--- src/rtl/irig_b_pkg.sv ---
// Shared constants and types for the IRIG-B (B00x) transmit encoder:
// frame layout, marker positions, FSM states and symbol kinds.
package irig_b_pkg;

  localparam int FRAME_BITS  = 100;
  localparam int NUM_MARKERS = 11;
  localparam int MARKER_POS [NUM_MARKERS] = '{0, 9, 19, 29, 39, 49, 59, 69, 79, 89, 99};

  function automatic logic [FRAME_BITS-1:0] build_marker_mask();
    logic [FRAME_BITS-1:0] m;
    m = '0;
    for (int i = 0; i < NUM_MARKERS; i++) m[MARKER_POS[i]] = 1'b1;
    return m;
  endfunction

  localparam logic [FRAME_BITS-1:0] MARKER_MASK = build_marker_mask();

  // LSB-first bit offsets of each BCD digit / binary field within the frame
  localparam int SEC_UNITS_OFS  = 1;
  localparam int SEC_TENS_OFS   = 6;
  localparam int MIN_UNITS_OFS  = 10;
  localparam int MIN_TENS_OFS   = 15;
  localparam int HOUR_UNITS_OFS = 20;
  localparam int HOUR_TENS_OFS  = 25;
  localparam int DAY_UNITS_OFS  = 30;
  localparam int DAY_TENS_OFS   = 35;
  localparam int DAY_HUND_OFS   = 40;
  localparam int YEAR_UNITS_OFS = 50;
  localparam int YEAR_TENS_OFS  = 55;
  localparam int CTRL_LO_OFS    = 60;
  localparam int CTRL_HI_OFS    = 70;
  localparam int SBS_LO_OFS     = 80;
  localparam int SBS_HI_OFS     = 90;

  typedef enum logic [2:0] {IDLE, WAIT, LOAD, SYM, END} state_t;
  typedef enum logic [1:0] {SYM_P, SYM_1, SYM_0} sym_t;

  typedef struct packed {
    logic [6:0]  sec_bcd;
    logic [6:0]  min_bcd;
    logic [5:0]  hour_bcd;
    logic [9:0]  day_bcd;
    logic [7:0]  year_bcd;
    logic [17:0] ctrl;
    logic [16:0] sbs;
  } time_fields_t;

endpackage

--- src/rtl/irig_b_tx_encoder_if.sv ---
// Time-field write bus from the time-keeping core into the IRIG-B encoder.
interface irig_b_tx_encoder_if;
  logic        tm_wr;
  logic [6:0]  sec_bcd;
  logic [6:0]  min_bcd;
  logic [5:0]  hour_bcd;
  logic [9:0]  day_bcd;
  logic [7:0]  year_bcd;
  logic [17:0] ctrl;
  logic [16:0] sbs;

  modport master (output tm_wr, sec_bcd, min_bcd, hour_bcd, day_bcd, year_bcd, ctrl, sbs);
  modport slave  (input  tm_wr, sec_bcd, min_bcd, hour_bcd, day_bcd, year_bcd, ctrl, sbs);
endinterface

--- src/rtl/irig_b_frame_map.sv ---
// Combinational placement of the time/control fields into the 100 data bits
// of an IRIG-B frame; marker positions are left at 0 and handled by the top.
module irig_b_frame_map
  import irig_b_pkg::*;
(
  input  time_fields_t            fields,
  output logic [FRAME_BITS-1:0]   data
);

  always_comb begin
    // NOTE: default every bit first so no path through the block leaves data unassigned (no latch).
    data = '0;
    data[SEC_UNITS_OFS  +: 4] = fields.sec_bcd[3:0];
    data[SEC_TENS_OFS   +: 3] = fields.sec_bcd[6:4];
    data[MIN_UNITS_OFS  +: 4] = fields.min_bcd[3:0];
    data[MIN_TENS_OFS   +: 3] = fields.min_bcd[6:4];
    data[HOUR_UNITS_OFS +: 4] = fields.hour_bcd[3:0];
    data[HOUR_TENS_OFS  +: 2] = fields.hour_bcd[5:4];
    data[DAY_UNITS_OFS  +: 4] = fields.day_bcd[3:0];
    data[DAY_TENS_OFS   +: 4] = fields.day_bcd[7:4];
    data[DAY_HUND_OFS   +: 2] = fields.day_bcd[9:8];
    data[YEAR_UNITS_OFS +: 4] = fields.year_bcd[3:0];
    data[YEAR_TENS_OFS  +: 4] = fields.year_bcd[7:4];
    data[CTRL_LO_OFS    +: 9] = fields.ctrl[8:0];
    data[CTRL_HI_OFS    +: 9] = fields.ctrl[17:9];
    data[SBS_LO_OFS     +: 9] = fields.sbs[8:0];
    data[SBS_HI_OFS     +: 8] = fields.sbs[16:9];
  end

endmodule

--- src/rtl/irig_b_tx_encoder.sv ---
// IRIG-B B00x DC level-shift transmitter: latches live BCD time fields into a
// frame register and sends it as 100 PWM symbols, optionally aligned to 1PPS.
module irig_b_tx_encoder
  import irig_b_pkg::*;
#(
  parameter int CLKS_PER_BIT = 1_250_000,
  parameter int P_HIGH       = 1_000_000,
  parameter int ONE_HIGH     = 625_000,
  parameter int ZERO_HIGH    = 250_000,
  parameter int PPS_ALIGN    = 1
) (
  input  logic                clk,
  input  logic                rst_n,
  input  logic                en,
  input  logic                pps,
  irig_b_tx_encoder_if.slave  tm,
  output logic                bcode_out,
  output logic                frame_start,
  output logic [6:0]          bit_idx,
  output logic                busy,
  output logic                pps_miss
);

  localparam int                CNT_W       = $clog2(CLKS_PER_BIT);
  localparam logic [CNT_W-1:0]  CNT_LAST    = CNT_W'(CLKS_PER_BIT - 1);
  localparam logic [CNT_W-1:0]  P_HIGH_C    = CNT_W'(P_HIGH);
  localparam logic [CNT_W-1:0]  ONE_HIGH_C  = CNT_W'(ONE_HIGH);
  localparam logic [CNT_W-1:0]  ZERO_HIGH_C = CNT_W'(ZERO_HIGH);
  localparam logic [6:0]        LAST_BIT    = 7'(FRAME_BITS - 1);

  if (!(0 < ZERO_HIGH && ZERO_HIGH < ONE_HIGH && ONE_HIGH < P_HIGH && P_HIGH < CLKS_PER_BIT))
  begin : g_bad_symbol_timing
    $error("irig_b_tx_encoder: need 0 < ZERO_HIGH < ONE_HIGH < P_HIGH < CLKS_PER_BIT");
  end

  state_t                  state, state_nx;
  time_fields_t            shadow, wr_fields, load_fields;
  logic [FRAME_BITS-1:0]   frame, frame_nx;
  logic [CNT_W-1:0]        cnt, high_cnt;
  sym_t                    cur_sym;
  logic                    cnt_last;

  assign wr_fields = '{sec_bcd:  tm.sec_bcd,  min_bcd:  tm.min_bcd,
                       hour_bcd: tm.hour_bcd, day_bcd:  tm.day_bcd,
                       year_bcd: tm.year_bcd, ctrl:     tm.ctrl,
                       sbs:      tm.sbs};

  // A write landing in the LOAD clock must reach this frame, so bypass the shadow.
  assign load_fields = tm.tm_wr ? wr_fields : shadow;

  irig_b_frame_map u_frame_map (
    .fields (load_fields),
    .data   (frame_nx)
  );

  assign cnt_last = (cnt == CNT_LAST);
  assign busy     = (state == LOAD) || (state == SYM) || (state == END);

  always_comb begin
    cur_sym = SYM_0;
    if (MARKER_MASK[bit_idx]) cur_sym = SYM_P;
    else if (frame[bit_idx])  cur_sym = SYM_1;
  end

  always_comb begin
    case (cur_sym)
      SYM_P:   high_cnt = P_HIGH_C;
      SYM_1:   high_cnt = ONE_HIGH_C;
      default: high_cnt = ZERO_HIGH_C;
    endcase
  end

  always_ff @(posedge clk or negedge rst_n) begin
    // NOTE: sequential state uses non-blocking assignments so every register samples pre-edge values.
    if (!rst_n) state <= IDLE;
    else        state <= state_nx;
  end

  always_comb begin
    state_nx = state;
    case (state)
      IDLE: if (en) state_nx = (PPS_ALIGN != 0) ? WAIT : LOAD;
      WAIT: begin
        if (pps)      state_nx = LOAD;
        else if (!en) state_nx = IDLE;
      end
      LOAD: state_nx = SYM;
      SYM:  if (cnt_last && bit_idx == LAST_BIT) state_nx = END;
      END: begin
        if (!en)                 state_nx = IDLE;
        else if (PPS_ALIGN != 0) state_nx = WAIT;
        else                     state_nx = LOAD;
      end
      default: state_nx = IDLE;
    endcase
  end

  always_ff @(posedge clk or negedge rst_n) begin
    if (!rst_n) begin
      // NOTE: shadow and frame registers are reset explicitly; a frame sent before any tm_wr is all-zero data.
      shadow      <= '0;
      frame       <= '0;
      cnt         <= '0;
      bit_idx     <= '0;
      bcode_out   <= 1'b0;
      frame_start <= 1'b0;
      pps_miss    <= 1'b0;
    end else begin
      bcode_out   <= 1'b0;
      frame_start <= 1'b0;
      pps_miss    <= pps && busy;
      if (tm.tm_wr) shadow <= wr_fields;
      case (state)
        LOAD: begin
          frame   <= frame_nx;
          bit_idx <= '0;
          cnt     <= '0;
        end
        SYM: begin
          // Output lags cnt by one clock, so bit 0 rises two clocks after the pps edge.
          bcode_out   <= (cnt < high_cnt);
          frame_start <= (cnt == '0) && (bit_idx == '0);
          if (cnt_last) begin
            cnt <= '0;
            if (bit_idx != LAST_BIT) bit_idx <= bit_idx + 7'd1;
          end else begin
            cnt <= cnt + CNT_W'(1);
          end
        end
        default: ;
      endcase
    end
  end

endmodule

--- src/flat_wrapper.sv ---
// flat-port wrapper written by rule: the top's interface ports become plain ports
module irig_b_tx_encoder_flat import irig_b_pkg::*;
#(
  parameter int CLKS_PER_BIT = 1_250_000,
  parameter int P_HIGH       = 1_000_000,
  parameter int ONE_HIGH     = 625_000,
  parameter int ZERO_HIGH    = 250_000,
  parameter int PPS_ALIGN    = 1
)
  (clk, rst_n, en, pps, bcode_out, frame_start, bit_idx, busy, pps_miss, tm_tm_wr, tm_sec_bcd, tm_min_bcd, tm_hour_bcd, tm_day_bcd, tm_year_bcd, tm_ctrl, tm_sbs);
  irig_b_tx_encoder_if tm_i ();
  input  logic clk;
  input  logic rst_n;
  input  logic en;
  input  logic pps;
  output logic bcode_out;
  output logic frame_start;
  output logic [6:0] bit_idx;
  output logic busy;
  output logic pps_miss;
  input wire logic [$bits(tm_i.tm_wr)-1:0] tm_tm_wr;
  input wire logic [$bits(tm_i.sec_bcd)-1:0] tm_sec_bcd;
  input wire logic [$bits(tm_i.min_bcd)-1:0] tm_min_bcd;
  input wire logic [$bits(tm_i.hour_bcd)-1:0] tm_hour_bcd;
  input wire logic [$bits(tm_i.day_bcd)-1:0] tm_day_bcd;
  input wire logic [$bits(tm_i.year_bcd)-1:0] tm_year_bcd;
  input wire logic [$bits(tm_i.ctrl)-1:0] tm_ctrl;
  input wire logic [$bits(tm_i.sbs)-1:0] tm_sbs;
  assign tm_i.tm_wr = tm_tm_wr;
  assign tm_i.sec_bcd = tm_sec_bcd;
  assign tm_i.min_bcd = tm_min_bcd;
  assign tm_i.hour_bcd = tm_hour_bcd;
  assign tm_i.day_bcd = tm_day_bcd;
  assign tm_i.year_bcd = tm_year_bcd;
  assign tm_i.ctrl = tm_ctrl;
  assign tm_i.sbs = tm_sbs;
  irig_b_tx_encoder #(.CLKS_PER_BIT(CLKS_PER_BIT), .P_HIGH(P_HIGH), .ONE_HIGH(ONE_HIGH), .ZERO_HIGH(ZERO_HIGH), .PPS_ALIGN(PPS_ALIGN)) u_core (.clk(clk), .rst_n(rst_n), .en(en), .pps(pps), .tm(tm_i), .bcode_out(bcode_out), .frame_start(frame_start), .bit_idx(bit_idx), .busy(busy), .pps_miss(pps_miss));
endmodule
--- config.mk ---
export PLATFORM = asap7
export DESIGN_NAME = irig_b_tx_encoder_flat
export DESIGN_NICKNAME = d
export VERILOG_FILES = /design/src/rtl/irig_b_pkg.sv /design/src/rtl/irig_b_tx_encoder_if.sv /design/src/rtl/irig_b_frame_map.sv /design/src/rtl/irig_b_tx_encoder.sv /design/src/flat_wrapper.sv
export SDC_FILE = /design/constraint.sdc
export NUM_CORES = 1
export LEC_CHECK = 0
export BUFFER_PORTS_ARGS = -buffer_cell BUFx2_ASAP7_75t_R
export CORE_MARGIN = 2
export CORE_UTILIZATION = 45
export CORNER = TC
export DETAILED_ROUTE_END_ITERATION = 10
export GPL_TIMING_DRIVEN = 0
export SYNTH_ARGS = -nofsm -noshare
export SYNTH_HDL_FRONTEND = slang
export SYNTH_SLANG_ARGS = --single-unit
--- constraint.sdc ---
# times in ps, capacitances in fF
create_clock -name clk -period 620 [get_ports clk]
set_input_delay 31 -clock clk [delete_from_list [all_inputs] [get_ports clk]]
set_output_delay 31 -clock clk [all_outputs]
set_load 2 [all_outputs]
--- asap7_excerpts/config.mk ---
# Excerpt of asap7/config.mk
# A value set with ?= is a default, which the design's own settings replace.
export DONT_USE_CELLS          = *x1p*_ASAP7* *xp*_ASAP7*
export DONT_USE_CELLS          += SDF* ICG*
export IO_PLACER_H             ?= M4
export IO_PLACER_V             ?= M5
export PLACE_DENSITY ?= 0.60
export MIN_ROUTING_LAYER       ?= M2
export MIN_CLK_ROUTING_LAYER   ?= M4
export MAX_ROUTING_LAYER       ?= M7
--- asap7_excerpts/tech.lef ---
# Excerpt of asap7/lef/asap7_tech_1x_201209.lef
LAYER M2
  TYPE ROUTING ;
  DIRECTION HORIZONTAL ;
  WIDTH 0.018 ;
  PITCH 0.045 0.036 ;
END M2
LAYER M3
  TYPE ROUTING ;
  DIRECTION VERTICAL ;
  PITCH 0.036 ;
  WIDTH 0.018 ;
END M3
LAYER M4
  TYPE ROUTING ;
  DIRECTION HORIZONTAL ;
  PITCH 0.048 ;
  WIDTH 0.024 ;
END M4
LAYER M5
  TYPE ROUTING ;
  DIRECTION VERTICAL ;
  PITCH 0.048 ;
  WIDTH 0.024 ;
END M5
LAYER M6
  TYPE ROUTING ;
  DIRECTION HORIZONTAL ;
  PITCH 0.064 ;
  WIDTH 0.032 ;
END M6
LAYER M7
  TYPE ROUTING ;
  DIRECTION VERTICAL ;
  PITCH 0.064 ;
  WIDTH 0.032 ;
  TYPE ROUTING ;
  DIRECTION VERTICAL ;
END M7
# Excerpt of asap7/lef/asap7sc7p5t_28_R_1x_220121a.lef
SITE asap7sc7p5t
  CLASS CORE ;
  SIZE 0.054 BY 0.270 ;
END asap7sc7p5t
--- asap7_excerpts/setRC.tcl ---
# Excerpt of asap7/setRC.tcl
# kohm/um and fF/um, for estimates until the routed wires are extracted.
set_layer_rc -layer M2 -resistance 4.62311E-02 -capacitance 1.84542E-01
set_layer_rc -layer M3 -resistance 3.63251E-02 -capacitance 1.53955E-01
set_layer_rc -layer M4 -resistance 2.03083E-02 -capacitance 1.89434E-01
set_layer_rc -layer M5 -resistance 1.93005E-02 -capacitance 1.71593E-01
set_layer_rc -layer M6 -resistance 1.18619E-02 -capacitance 1.76146E-01
set_layer_rc -layer M7 -resistance 1.25311E-02 -capacitance 1.47030E-01
set_wire_rc -signal -resistance 3.23151E-02 -capacitance 1.73323E-01
set_wire_rc -clock -resistance 5.13971E-02 -capacitance 1.44549E-01
--- asap7_excerpts/cells.lib ---
/* Parts of the Liberty data used for synthesis and timing (excerpt, values as in the source).
   Cells: for some kinds of gate, the type with the most total area after synthesis of the first
   run. Some cells of the worst setup path after synthesis of the first run are included. Delay
   tables are given for some arcs of that path, cut to the rows and columns near its slews and
   loads. Of an arc's conditions, only those that set its delay on the path are kept. All files have
   the units and conditions of the first. Everything else is left out. */
/* asap7/lib/NLDM/asap7sc7p5t_AO_RVT_TT_nldm_211120.lib.gz */
library (asap7sc7p5t_AO_RVT_TT_nldm_211120) {
  delay_model : table_lookup;
  capacitive_load_unit (1,ff);
  leakage_power_unit : "1pW";
  time_unit : "1ps";
  voltage_unit : "1V";
  nom_temperature : 25;
  nom_voltage : 0.7;
  operating_conditions (PVT_0P7V_25C) {
    process : 1;
    temperature : 25;
    voltage : 0.7;
  }
  cell (AO21x1_ASAP7_75t_R) {
    area : 0.08748;
    leakage_power () {
      value : 121.333;
    }
    pin (Y) {
      direction : output;
      function : "(A1 * A2) + (B)";
    }
    pin (A1) {
      direction : input;
      capacitance : 0.556025;
    }
    pin (A2) {
      direction : input;
      capacitance : 0.57002;
    }
    pin (B) {
      direction : input;
      capacitance : 0.570737;
    }
  }
}
/* asap7/lib/NLDM/asap7sc7p5t_INVBUF_RVT_TT_nldm_220122.lib.gz */
library (asap7sc7p5t_INVBUF_RVT_TT_nldm_211120) {
  lu_table_template (delay_template_7x7_x1) {
    variable_1 : input_net_transition;
    variable_2 : total_output_net_capacitance;
  }
  cell (BUFx3_ASAP7_75t_R) {
    area : 0.08748;
    pin (Y) {
      direction : output;
      function : "A";
      timing () {
        related_pin : "A";
        timing_sense : positive_unate;
        timing_type : combinational;
        cell_fall (delay_template_7x7_x1) {
          index_1 ("10, 20, 40");
          index_2 ("1.44, 2.88, 5.76, 11.52");
          values ( \
            "18.3329, 20.5664, 24.3236, 30.9962", \
            "22.0225, 24.2364, 27.9728, 34.4761", \
            "28.2286, 30.5576, 34.4179, 41.1153" \
          );
        }
      }
    }
    pin (A) {
      direction : input;
      capacitance : 0.62959;
    }
  }
}
/* asap7/lib/NLDM/asap7sc7p5t_OA_RVT_TT_nldm_211120.lib.gz */
library (asap7sc7p5t_OA_RVT_TT_nldm_211120) {
  cell (OA21x2_ASAP7_75t_R) {
    area : 0.10206;
    leakage_power () {
      value : 177.822;
    }
    pin (Y) {
      direction : output;
      function : "(A1 * B) + (A2 * B)";
    }
    pin (A1) {
      direction : input;
      capacitance : 0.554684;
    }
    pin (A2) {
      direction : input;
      capacitance : 0.584891;
    }
    pin (B) {
      direction : input;
      capacitance : 0.572654;
    }
  }
}
/* asap7/lib/NLDM/asap7sc7p5t_SEQ_RVT_TT_nldm_220123.lib */
library (asap7sc7p5t_SEQ_RVT_TT_nldm_220123) {
  lu_table_template (delay_template_7x7) {
    variable_1 : input_net_transition;
    variable_2 : total_output_net_capacitance;
  }
  cell (DFFASRHQNx1_ASAP7_75t_R) {
    area : 0.37908;
    leakage_power () {
      value : 288.555;
    }
    pin (QN) {
      direction : output;
      function : "IQN";
      timing () {
        related_pin : "CLK";
        timing_sense : non_unate;
        timing_type : rising_edge;
        cell_fall (delay_template_7x7) {
          index_1 ("5, 10");
          index_2 ("0.72, 1.44");
          values ( \
            "52.3163, 58.133", \
            "54.0278, 59.8579" \
          );
        }
      }
    }
    pin (CLK) {
      direction : input;
      capacitance : 0.462899;
    }
    pin (D) {
      direction : input;
      capacitance : 0.561679;
    }
    pin (RESETN) {
      direction : input;
      capacitance : 0.73979;
    }
    pin (SETN) {
      direction : input;
      capacitance : 1.07945;
    }
    ff (IQN,IQNN) {
      clear : "!SETN";
      clocked_on : "CLK";
      next_state : "!D";
      preset : "!RESETN";
    }
  }
}
/* asap7/lib/NLDM/asap7sc7p5t_SIMPLE_RVT_TT_nldm_211120.lib.gz */
library (asap7sc7p5t_SIMPLE_RVT_TT_nldm_211120) {
  lu_table_template (delay_template_7x7_x1) {
    variable_1 : input_net_transition;
    variable_2 : total_output_net_capacitance;
  }
  cell (NAND2x1_ASAP7_75t_R) {
    area : 0.08748;
    leakage_power () {
      value : 91.2355;
    }
    pin (Y) {
      direction : output;
      function : "(!A) + (!B)";
    }
    pin (A) {
      direction : input;
      capacitance : 0.990183;
    }
    pin (B) {
      direction : input;
      capacitance : 0.990331;
    }
  }
  cell (NOR2x1_ASAP7_75t_R) {
    area : 0.08748;
    leakage_power () {
      value : 82.0628;
    }
    pin (Y) {
      direction : output;
      function : "(!A * !B)";
    }
    pin (A) {
      direction : input;
      capacitance : 1.00136;
    }
    pin (B) {
      direction : input;
      capacitance : 1.01718;
    }
  }
  cell (OR5x1_ASAP7_75t_R) {
    area : 0.11664;
    pin (Y) {
      direction : output;
      function : "(A) + (B) + (C) + (D) + (E)";
      timing () {
        related_pin : "C";
        timing_sense : positive_unate;
        timing_type : combinational;
        cell_fall (delay_template_7x7_x1) {
          index_1 ("10, 20");
          index_2 ("1.44, 2.88");
          values ( \
            "48.6544, 55.9246", \
            "50.6988, 57.9767" \
          );
        }
      }
    }
    pin (A) {
      direction : input;
      capacitance : 0.516661;
    }
    pin (B) {
      direction : input;
      capacitance : 0.469667;
    }
    pin (C) {
      direction : input;
      capacitance : 0.468006;
    }
    pin (D) {
      direction : input;
      capacitance : 0.468636;
    }
    pin (E) {
      direction : input;
      capacitance : 0.505944;
    }
  }
  cell (XOR2x2_ASAP7_75t_R) {
    area : 0.16038;
    pin (Y) {
      direction : output;
      function : "(A * !B) + (!A * B)";
      timing () {
        related_pin : "B";
        timing_sense : negative_unate;
        timing_type : combinational;
        when : "A";
        cell_rise (delay_template_7x7_x1) {
          index_1 ("10, 20, 40");
          index_2 ("1.44, 2.88");
          values ( \
            "34.2749, 38.0655", \
            "37.7394, 41.5295", \
            "43.6157, 47.4716" \
          );
        }
      }
    }
    pin (A) {
      direction : input;
      capacitance : 0.920837;
    }
    pin (B) {
      direction : input;
      capacitance : 0.972031;
    }
  }
}
---- Use of the excerpt's cells after synthesis of the first run ----
cells by type
  library cell                   number  area (um^2)
  DFFASRHQNx1                    180     68.234
  AO21x1                         121     10.585
  OA21x2                         101     10.308
  NAND2x1                        109     9.535
  NOR2x1                         60      5.249
  OR5x1                          5       0.583
  XOR2x2                         3       0.481
  BUFx3                          2       0.175
  types not in the excerpt (26)  355     31.303
  all cells                      936     136.454

---- Cell delays on the worst setup path before layout of the first run ----
OpenSTA, ideal clock, no wires.
launch
  path type ............................... register to register
  clock arrival at the launching flip-flop .. 0.0 ps
arc by arc
  library cell  arc        transitions   slew at the input (ps)  load capacitance (fF)  cell delay (ps)  arrival at the output (ps)
  DFFASRHQNx1   CLK to QN  rise to fall  0.0                     0.63                   49.9             49.9
  BUFx3         A to Y     fall to fall  20.4                    4.85                   26.9             76.8
  OR5x1         C to Y     fall to fall  15.6                    2.59                   55.6             132.4
  OR3x1         C to Y     fall to fall  29.6                    2.66                   41.6             174.0
  OR3x1         C to Y     fall to fall  25.3                    3.79                   44.9             218.9
  OR4x1         D to Y     fall to fall  32.0                    3.60                   55.0             273.9
  OR3x1         C to Y     fall to fall  33.4                    2.06                   39.8             313.8
  OR2x2         B to Y     fall to fall  21.3                    2.49                   30.2             344.0
  OR3x1         C to Y     fall to fall  15.5                    2.58                   38.5             382.5
  OR5x1         E to Y     fall to fall  24.9                    0.96                   50.7             433.2
  XOR2x2        B to Y     fall to rise  18.2                    0.57                   34.8             468.1
  OA21x2        B to Y     rise to rise  9.6                     0.56                   20.6             488.7
at the end point
  data arrival time ....................... 488.7 ps
  data required time ...................... 601.2 ps
  slack ................................... 112.5 ps

==> summary.txt, run 1 <==
Yosys
  • Yosys cell types: 34
  • Largest family of logic cells by synthesized area: compound AO/OA/AOI/OAI gates
  • Post-synth ARST share: 100%
  • Mapped Area: 136 sq um
  • Syn avg cell area: 0.146 sq um
  • #FFs+latches synth: 180
  • Compound-gate portion of the synthesized area: 22.4%
  • Cell count after synthesis: 936
  • Yosys warns: 1
  • Seq/Total Area, Yosys: 50.0%
  • Adder-cell share of the synthesized area: 0%
  • Simple-gate portion of the synthesized area: 20.4%
  • XOR/XNOR Fraction of Synth Area: 1.18%
  • Synth Flop Type: DFFASRHQNx1

Route
  • Residual DRC: 0
  • Iter 0 DRT Violations: 264
  • DR WL M3: 1580 um
  • Post-DR vias/cell: 6.70
  • DR vias: 10637
  • WL per Instance: 2.08 um
  • DR WL M4: 321 um
  • Antenna violation net count after detailed routing: 0
  • Highest Signal Layer: M5
  • M2 WL: 1330 um
  • Final wirelength: 3300 um
  • DR pass1 iterations: 4

Floorplanning
  • Core Region: 295 sq um
  • Row cnt: 63
  • Starting Density: 46.3%
  • Ports: 89
  • DIE WIDTH: 21.4 um
  • DIE HEIGHT: 21.4 um
  • DIE AREA: 459 sq um

STA
  • RSZ-0062 raised after global routing: no
  • Worst Tran Pin Value: 172 ps
  • Final Skew: 6.70 ps
  • Setup violations, final: 0
  • Setup TNS: 0 ps
  • Min Tclk post-route: 541 ps
  • Final Cycle Share: 87.2%
  • Slew margin rel.: 46.3%
  • Final Slew Violations: 0
  • Max Clk Rate: 1850 MHz
  • WHS: 3.69 ps
  • Hold Vio Cnt, Final: 0

Critical path
  • Crit path max fanout: 6
  • CP max-delay cell: DFFASRHQNx1
  • R2R Path End: u_core.cnt[20]
  • Slowest stage delay, CP: 79 ps
  • Most Frequent Cell on Critical Path: OR3x1
  • CP Data Required Time: 690 ps
  • Crit path arrival time: 610 ps
  • R2R depth: 10
  • Worst setup path class: reg2reg
  • Reg2reg setup slack: 79 ps
  • Worst Setup SP: u_core.cnt[3]
  • Reg-to-reg critical path startpoint: u_core.cnt[3]
  • Worst setup SP type: flip-flop
  • CP cell instances: OR5x1 > OR3x1 > OR3x1 > OR4x1 > OR3x1 > OR2x2 > OR3x1 > OR5x1 > XOR2x2 > OA21x2
  • CP Capture Type: flip-flop

Worst hold path
  • Hold Path End: u_core.shadow[70]
  • WHS Path Cells: 4
  • Hold path startpoint: tm_sec_bcd[4]
  • Tightest Hold Check Type: in2reg

Pwr
  • PwrDens: 7500 nW/um^2
  • Peak supply drop: 3280 uV
  • Leak Pwr: 0.126 uW

Clocking
  • CTS Buf Count: 17
  • Clock Path Buffers: 2
  • Worst-path clk slew: 19 ps
  • H-tree levels: 4
  • Root buf cell: BUFx4
  • CTS tree: built
  • Clock latency on the worst-skew pair: 88 ps
  • # clock sinks: 180

Layout
  • Cell area after layout: 177 sq um
  • Synth-to-layout area growth: 30.0%
  • Layout Cells excl Fill: 1588
  • Antenna diodes: 0
  • Share of cells above drive strength 1: 42.3%
  • # nets final: 1528

Global routing
  • Gr usage total: 8.73%
  • Vias in the first global route: 9748
  • Largest net degree at the start of global routing: 68
  • First-pass GRT wire length: 5180 um
  • Grt total ovfl: 0

Outcome
  • Status: finished clean

Place
  • Dpl cells: 1331
  • Dpl hpwl: 2350 um
  • Final GP Congestion: 0.560
  • Post-Place Cell Area: 155 sq um
  • Port Buffer Count: 88

Job
  • Max-cap viol count: 0
[cell families after synthesis]
group | Yosys count
simple gates | 310
compound gates | 295
flops | 180
buf+inv | 140
xor+xnor | 10
other cells | 1
[critical path, delay by kind of cell, from the launching register on]
| kind | cells | cell delay [ps] |
|---|---|---|
| flops | 1 | 79 |
| compound gates | 1 | 21 |
| simple gates | 8 | 386 |
| xor+xnor | 1 | 35 |
[state kept, by name, summed over array words and instances, names as in the netlist]
| register | flops |
|---|---|
| u_core.frame | 73 |
| u_core.state | 3 |
| u_core.bcode_out | 1 |
| u_core.shadow | 73 |
| u_core.bit_idx | 7 |
| u_core.frame_start | 1 |
| u_core.pps_miss | 1 |
| u_core.cnt | 21 |
[how the worst max path moves through the flow]
stage | to | slack [ps] | cells after the start
6_report | u_core.cnt[20] | 79 | 10
4_1_cts | u_core.cnt[20] | 83 | 11
2_1_floorplan | u_core.cnt[20] | 113 | 11
3_5_place_dp | u_core.cnt[20] | 85 | 11
3_3_place_gp | u_core.cnt[20] | 88 | 11
5_1_grt | u_core.cnt[20] | 72 | 11
[cells in the final DEF (no fill, tap or decap), drive strengths merged]
master,synthesis,layout
OA21,101,101
XOR2,3,3
OA221,1,1
CKINVDC,0,3
AND3,17,17
NOR2,60,60
AND4,8,8
AO21,121,121
AO221,8,8
AND5,7,7
NOR3,1,1
DFFASRHQN,180,180
OA222,1,1
OAI22,1,1
NAND2,109,109
AND2,54,54
AO22,8,8
OR4,14,14
AO32,6,6
OR2,12,12
XNOR2,7,7
OA33,1,1
BUF,69,404
AOI211,3,3
OR5,5,5
AOI22,1,1
AOI21,1,1
INV,71,80
AO31,2,2
OAI21,19,19
OA211,20,20
OR3,23,23
AO211,1,1
TIEHI,1,180
[where the power goes]
part | leakage [uW] | internal (uW) | total [uW] | switching (uW)
combinational | 0.0876 | 278 | 566 | 288
clock | 0.00684 | 132 | 272 | 140
sequential | 0.0315 | 434 | 492 | 57.9
[through the flow]
step / power, uW / setup WS [ps] / util, %
6_report: 1330 / 79.4 / 60.1
5_1_grt: 1380 / 71.5 / 60.1
4_1_cts: 1330 / 82.7 / 59.8
3_5_place_dp: 1040 / 84.8 / 52.7
3_3_place_gp: 1030 / 87.7 / 52.4
2_1_floorplan: 939 / 113 / -
[cell usage after synthesis (2+ instances only)]
cell type / n / share of area [%]
DFFASRHQNx1: 180 / 50
AO21x1: 121 / 7.8
NAND2x1: 109 / 7.0
OA21x2: 101 / 7.6
INVx1: 71 / 2.3
BUFx2: 67 / 3.6
NOR2x1: 60 / 3.8
AND2x2: 54 / 3.5
OR3x1: 23 / 1.5
OA211x2: 20 / 1.7
OAI21x1: 19 / 1.6
AND3x1: 17 / 1.1
OR4x1: 14 / 1.0
OR2x2: 12 / 0.77
AND4x1: 8 / 0.60
AO221x1: 8 / 0.85
AO22x1: 8 / 0.77
AND5x1: 7 / 0.60
XNOR2x2: 7 / 0.82
AO32x1: 6 / 0.51
OR5x1: 5 / 0.43
AOI211x1: 3 / 0.38
XOR2x2: 3 / 0.35
AO31x2: 2 / 0.34
BUFx3: 2 / 0.13
[per-layer routing]
layer / up-vias / track usage, %
M5: 0 / 1.72
M7: - / 0
M3: 575 / 17.1
M6: 0 / 0
M1: 4013 / -
M2: 5980 / 21.4
M4: 69 / 2.44
[final cells by class]
type	instances	area, sq um
inverter	71	3.11
fill	1620	118
clock buffer	19	3.65
tap	126	3.67
sequential	180	68.2
buffer	69	5.06
multi-input combinational	615	60.0
timing repair buffer	316	23.9
tie	180	7.87
clock inverter	12	1.81
[what timing repair did]
item | CTS | global route
setup buffers | 0 | 0
hold buffers | 213 | 13
hold endpoints to repair | 173 | 13
No activity file was read; power rests on OpenSTA's default activity.
==> inputs of run 2 (changes only) <==
==> constraint.sdc (replaced) <==
# times in ps, capacitances in fF
create_clock -name clk -period 600 [get_ports clk]
set_input_delay 30 -clock clk [delete_from_list [all_inputs] [get_ports clk]]
set_output_delay 30 -clock clk [all_outputs]
set_load 2 [all_outputs]
==> run 2 against run 1 <==
  * Setup slack got worse by 20 ps
  * Design area hardly changed
  * Clock skew about the same
  * Combinational power increased by 3.7%
  * Critical path depth did not move
  * Sequential power rose by 3%
  * Clock power rose by 3%
  * Core utilization barely moved
  * Wire length grew 0.36%
  * Register-to-register slack worse by 20 ps
  * First-iteration DRC count down 4.5%
  * Critical path type unchanged
==> summary.txt, run 2 (same netlist as run 1, synthesis figures left out) <==
Outcome
  • Status: finished clean

Clocking
  • H-tree levels: 4 (unchanged)
  • Clock Path Buffers: 2 (unchanged)
  • Post-CTS Repair Setup Buffers: 0 (unchanged)
  • Hold buffers post-CTS: 225 (+5.6%)
  • CTS tree: built
  • Clock latency on the worst-skew pair: 88 ps (about the same)
  • CTS Buf Count: 17 (unchanged)
  • Root buf cell: BUFx4
  • Worst-path clk slew: 19 ps (about the same)
  • # clock sinks: 180 (unchanged)

Route
  • DR WL M3: 1590 um (+0.95%)
  • M2 WL: 1330 um (+0.23%)
  • Residual DRC: 0 (unchanged)
  • Iter 0 DRT Violations: 252 (-4.5%)
  • DR vias: 10651 (+0.13%)
  • Antenna violation net count after detailed routing: 0 (unchanged)
  • Final wirelength: 3310 um (+0.36%)
  • DR WL M4: 318 um (-0.93%)
  • WL per Instance: 2.08 um (+0.24%)
  • DR pass1 iterations: 4 (unchanged)
  • Post-DR vias/cell: 6.70 (about the same)

Floorplanning
  • Row cnt: 63 (unchanged)
  • Ports: 89 (unchanged)
  • Starting Density: 46.3% (unchanged)
  • DIE WIDTH: 21.4 um (unchanged)
  • DIE AREA: 459 sq um (unchanged)
  • DIE HEIGHT: 21.4 um (unchanged)
  • Core Region: 295 sq um (unchanged)

Pwr
  • PwrDens: 7760 nW/um^2 (+3.4%)
  • Power, Total: 1380 uW (+3.5%)
  • Leak Pwr: 0.126 uW (+0.14%)
  • Peak supply drop: 3390 uV (+3.4%)

STA
  • Slew margin rel.: 47.1% (+0.79 points)
  • Setup violations, final: 0 (unchanged)
  • Min Tclk post-route: 540 ps (-0.299 ps)
  • Final Slew Violations: 0 (unchanged)
  • Worst Tran Pin Value: 169 ps (-2.51 ps)
  • Setup TNS: 0 ps (unchanged)
  • Hold Vio Cnt, Final: 0 (unchanged)
  • Final Skew: 6.65 ps (-0.0453 ps)
  • RSZ-0062 raised after global routing: no
  • Final Cycle Share: 90.0% (+2.9 points)
  • Max Clk Rate: 1850 MHz (about the same)

Worst hold path
  • Tightest Hold Check Type: in2async

Layout
  • # nets final: 1530 (+0.13%)
  • Synth-to-layout area growth: 30.1% (about the same)
  • Share of cells above drive strength 1: 42.4% (+0.079 points)
  • Top flop regs: u_core.frame (73), u_core.shadow (73), u_core.cnt (21)
  • Commonest non-fill, non-tap cell in the layout: BUFx2
  • Most frequent cells in the layout: 382 x BUFx2, 180 x DFFASRHQNx1, 180 x TIEHIx1
  • Antenna diodes: 0 (unchanged)

Critical path
  • Worst setup SP type: flip-flop
  • CP Data Required Time: 670 ps (-20 ps)
  • CP cell instances: OR5x1 > OR3x1 > OR3x1 > OR4x1 > OR3x1 > OR2x2 > OR3x1 > OR5x1 > XOR2x2 > OA21x2
  • CP Capture Type: flip-flop
  • Crit path arrival time: 610 ps (about the same)
  • Worst setup path class: reg2reg
  • Slowest stage delay, CP: 79 ps (about the same)
  • Delay-heaviest family, CP: simple AND/OR/NAND/NOR gates
  • Worst Path Buf+Inv: 0 (unchanged)
  • Most Frequent Cell on Critical Path: OR3x1
  • CP max-delay cell: DFFASRHQNx1
  • Crit path max fanout: 6 (unchanged)

Global routing
  • Gr usage total: 8.80% (+0.061 points)
  • Largest net degree at the start of global routing: 68 (unchanged)
  • First-pass GRT wire length: 5220 um (+0.81%)
  • Vias in the first global route: 9857 (+1.1%)
  • Grt total ovfl: 0 (unchanged)

Place
  • Dpl hpwl: 2350 um (unchanged)
  • Port Buffer Count: 88 (unchanged)
  • Final GP Congestion: 0.560 (unchanged)

Job
  • Max-cap viol count: 0 (unchanged)
run 2: worst paths after layout:
kind | start | end | slack, ps | cells past startpoint
min in group clk | en | u_core.state[0] | 7 | 4
max reg2reg | u_core.cnt[3] | u_core.cnt[20] | 60 | 10
min | rst_n | u_core.shadow[27] | 7 | 5
min reg2reg | u_core.shadow[53] | u_core.shadow[53] | 66 | 2
max | u_core.cnt[3] | u_core.cnt[20] | 60 | 10
max in group asynchronous | rst_n | u_core.frame[15] | 473 | 6
run 2: power breakdown:
group	internal, uW	switching (uW)
combinational	288	299
clock	137	144
sequential	449	59.8
total	874	503
run 2: area by class of cell:
| cell class | instances | area (sq um) |
|---|---|---|
| multi-input combinational | 615 | 60.0 |
| clock inverter | 12 | 1.81 |
| tie | 180 | 7.87 |
| timing repair buffer | 318 | 24.1 |
| clock buffer | 19 | 3.65 |
| sequential | 180 | 68.2 |
| inverter | 71 | 3.11 |
| buffer | 69 | 5.06 |
| fill | 1631 | 117 |
| tap | 126 | 3.67 |
run 2: tightest hold or removal path, stage by stage:
cell    delay [ps]
BUFx2           14
BUFx2           16
BUFx2           16
BUFx5           21
BUFx24          26
run 2: stage by stage:
stage                     area (sq um)  hold WS, ps  utilization, %  cells  worst slack (ps)
after floorplan                    144         8.84               -   1115              92.5
after global placement             154         56.7            52.4   1329              67.7
after detailed placement           155         50.1            52.7   1331              64.8
after CTS                          177       0.0514            60.1   1587              62.7
after global routing               177         3.50            60.2   1590              51.5
final                              177         6.60            60.2   1590              59.7
run 2: per-layer routing:
metal | track usage (%) | share of wire, %
M5 | 1.72 | 2.1
M3 | 17.3 | 48
M2 | 21.5 | 40
M4 | 2.44 | 9.6
M6 | 0 | 0
M7 | 0 | 0
==> inputs of run 3 (changes only) <==
--- a/config.mk
+++ b/config.mk
@@ -5,11 +5,11 @@
 export SDC_FILE = /design/constraint.sdc
 export NUM_CORES = 1
 export LEC_CHECK = 0
-export BUFFER_PORTS_ARGS = -buffer_cell BUFx2_ASAP7_75t_R
 export CORE_MARGIN = 2
 export CORE_UTILIZATION = 45
 export CORNER = TC
 export DETAILED_ROUTE_END_ITERATION = 10
+export DONT_BUFFER_PORTS = 1
 export GPL_TIMING_DRIVEN = 0
 export SYNTH_ARGS = -nofsm -noshare
 export SYNTH_HDL_FRONTEND = slang
==> run 3 against run 2 <==
  * Design area fell by 0.16%
  * Core utilization decreased by 0.099 points
  * Critical endpoint unchanged
  * Count of clock-buffer cells in the layout stayed put
  * Largest power group unchanged
==> summary.txt, run 3 (same netlist as run 1, synthesis figures left out) <==
Outcome
  • Status: finished clean

Route
  • Residual DRC: 0 (unchanged)
  • Final wirelength: 3430 um (+3.7%)
  • DR WL M4: 300 um (-5.7%)
  • Antenna violation net count after detailed routing: 0 (unchanged)
  • M2 WL: 1350 um (+1.6%)
  • DR pass1 iterations: 4 (unchanged)
  • Iter 0 DRT Violations: 301 (+19%)
  • DR WL M3: 1680 um (+5.5%)
  • DR vias: 10711 (+0.56%)
  • WL per Instance: 2.16 um (+4.0%)
  • Post-DR vias/cell: 6.76 (+0.88%)

Global routing
  • Grt total ovfl: 0 (unchanged)
  • Largest net degree at the start of global routing: 176 (+160%)
  • First-pass GRT wire length: 5200 um (-0.36%)
  • Gr usage total: 8.85% (+0.055 points)
  • Vias in the first global route: 9607 (-2.5%)

Critical path
  • R2R Path End: u_core.cnt[20]
  • CP Data Required Time: 667 ps (-3 ps)
  • CP Capture Type: flip-flop
  • Reg2reg setup slack: 58 ps (-2 ps)
  • Worst setup path class: reg2reg
  • Crit path max fanout: 6 (unchanged)
  • Reg-to-reg critical path startpoint: u_core.cnt[3]
  • Delay-heaviest family, CP: simple AND/OR/NAND/NOR gates
  • CP cell instances: OR5x1 > OR3x1 > OR3x1 > OR4x1 > OR3x1 > OR2x2 > OR3x1 > OR5x1 > XOR2x2 > OA21x2
  • Crit path arrival time: 609 ps (about the same)
  • CP max-delay cell: DFFASRHQNx1
  • Slowest stage delay, CP: 78 ps (about the same)
  • R2R depth: 10 (unchanged)
  • Worst setup SP type: flip-flop
  • Most Frequent Cell on Critical Path: OR3x1
  • Worst Path Buf+Inv: 0 (unchanged)

STA
  • Worst Tran Pin Value: 218 ps (+48.3 ps)
  • Final Skew: 7.35 ps (+0.691 ps)
  • PnR worst setup slack: 58.0 ps (-1.74 ps)
  • Slew margin rel.: 32.0% (-15 points)
  • Setup violations, final: 0 (unchanged)
  • Final Slew Violations: 0 (unchanged)
  • Min Tclk post-route: 542 ps (+1.74 ps)
  • Final Cycle Share: 90.3% (+0.29 points)
  • Setup TNS: 0 ps (unchanged)
  • RSZ-0062 raised after global routing: no
  • Hold Vio Cnt, Final: 0 (unchanged)
  • Max Clk Rate: 1850 MHz (-0.32%)

Layout
  • Share of cells above drive strength 1: 42.2% (-0.20 points)
  • # nets final: 1525 (-0.33%)
  • Final core occ: 60.1% (-0.099 points)
  • Synth-to-layout area growth: 29.8%
  • Commonest non-fill, non-tap cell in the layout: BUFx2
  • Antenna diodes: 0 (unchanged)
  • Top flop regs: u_core.frame (73), u_core.shadow (73), u_core.cnt (21)
  • Most frequent cells in the layout: 377 x BUFx2, 180 x DFFASRHQNx1, 180 x TIEHIx1

Pwr
  • PwrDens: 7850 nW/um^2 (+1.1%)
  • Peak supply drop: 3050 uV (-10%)
  • Leak Pwr: 0.126 uW (-0.19%)

Floorplanning
  • Starting Density: 46.3% (unchanged)
  • DIE WIDTH: 21.4 um (unchanged)
  • DIE HEIGHT: 21.4 um (unchanged)
  • Core Region: 295 sq um (unchanged)
  • DIE AREA: 459 sq um (unchanged)
  • Row cnt: 63 (unchanged)
  • Ports: 89 (unchanged)

Place
  • Port Buffer Count: 0 (-100%)
  • Final GP Congestion: 0.562 (+0.36%)
  • Dpl hpwl: 2290 um (-2.3%)
  • Pre-CTS WS: 66.3 ps (+1.43 ps)

Clocking
  • H-tree levels: 4 (unchanged)
  • Clock latency on the worst-skew pair: 88 ps (about the same)
  • CTS Buf Count: 17 (unchanged)
  • Root buf cell: BUFx4
  • CTS tree: built
  • Worst-path clk slew: 19 ps (about the same)
  • # clock sinks: 180 (unchanged)
  • Clock Path Buffers: 2 (unchanged)

Worst hold path
  • Tightest Hold Check Type: in2async

Job
  • Max-cap viol count: 0 (unchanged)
==> run 3: final cells by class <==
cell class	count	area, sq um
Fill cell	1563	118
Sequential cell	180	68.2
Multi-Input combinational cell	615	60.0
Timing Repair Buffer	313	23.6
Tie cell	180	7.87
Buffer	69	5.06
Clock buffer	19	3.78
Tap cell	126	3.67
Inverter	71	3.11
Clock inverter	12	1.79
==> run 3: worst register-to-register path, stage delays in order (launching register included) <==
cell and delay (ps):
DFFASRHQNx1 78, OR5x1 66, OR3x1 45, OR3x1 48, OR4x1 59, OR3x1 43
OR2x2 33, OR3x1 42, OR5x1 53, XOR2x2 35, OA21x2 21
==> run 3: what timing repair did <==
item                                    4_1_cts  5_1_grt
endpoints found under the hold margin       329       67
endpoints found under the setup margin        0        0
hold buffers                                255       56
setup buffers                                 0        0
==> run 3: worst max path at each step <==
stage,start,endpoint,depth (start not counted)
after global placement,u_core.cnt[0],u_core.cnt[20],11
after detailed placement,u_core.cnt[0],u_core.cnt[20],11
final,u_core.cnt[3],u_core.cnt[20],10
after global routing,u_core.cnt[0],u_core.cnt[20],11
after floorplan,u_core.cnt[1],u_core.cnt[20],11
after CTS,u_core.cnt[0],u_core.cnt[20],11
==> run 3: power by group <==
group / switching [uW] / internal [uW]
clock network: 151 / 144
logic: 300 / 287
registers: 59.6 / 449
total: 510 / 880
==> run 3: layer usage <==
layer,vias to the layer above,part of all wire [%],global-route usage (%)
M7,-,0,0
M6,0,0,0
M5,0,2.9,2.19
M4,76,8.7,2.45
M3,634,49,17.8
M2,5994,39,20.8
M1,4007,-,-
==> run 3: per-stage QoR <==
step	hold WS (ps)	cells	power, uW	cell area [sq um]
6_report	6.14	1585	1390	177
5_1_grt	1.56	1585	1440	177
4_1_cts	-19.3	1527	1390	172
3_5_place_dp	18.0	1241	1050	148
3_3_place_gp	18.9	1241	1050	148
2_1_floorplan	8.84	1115	970	144
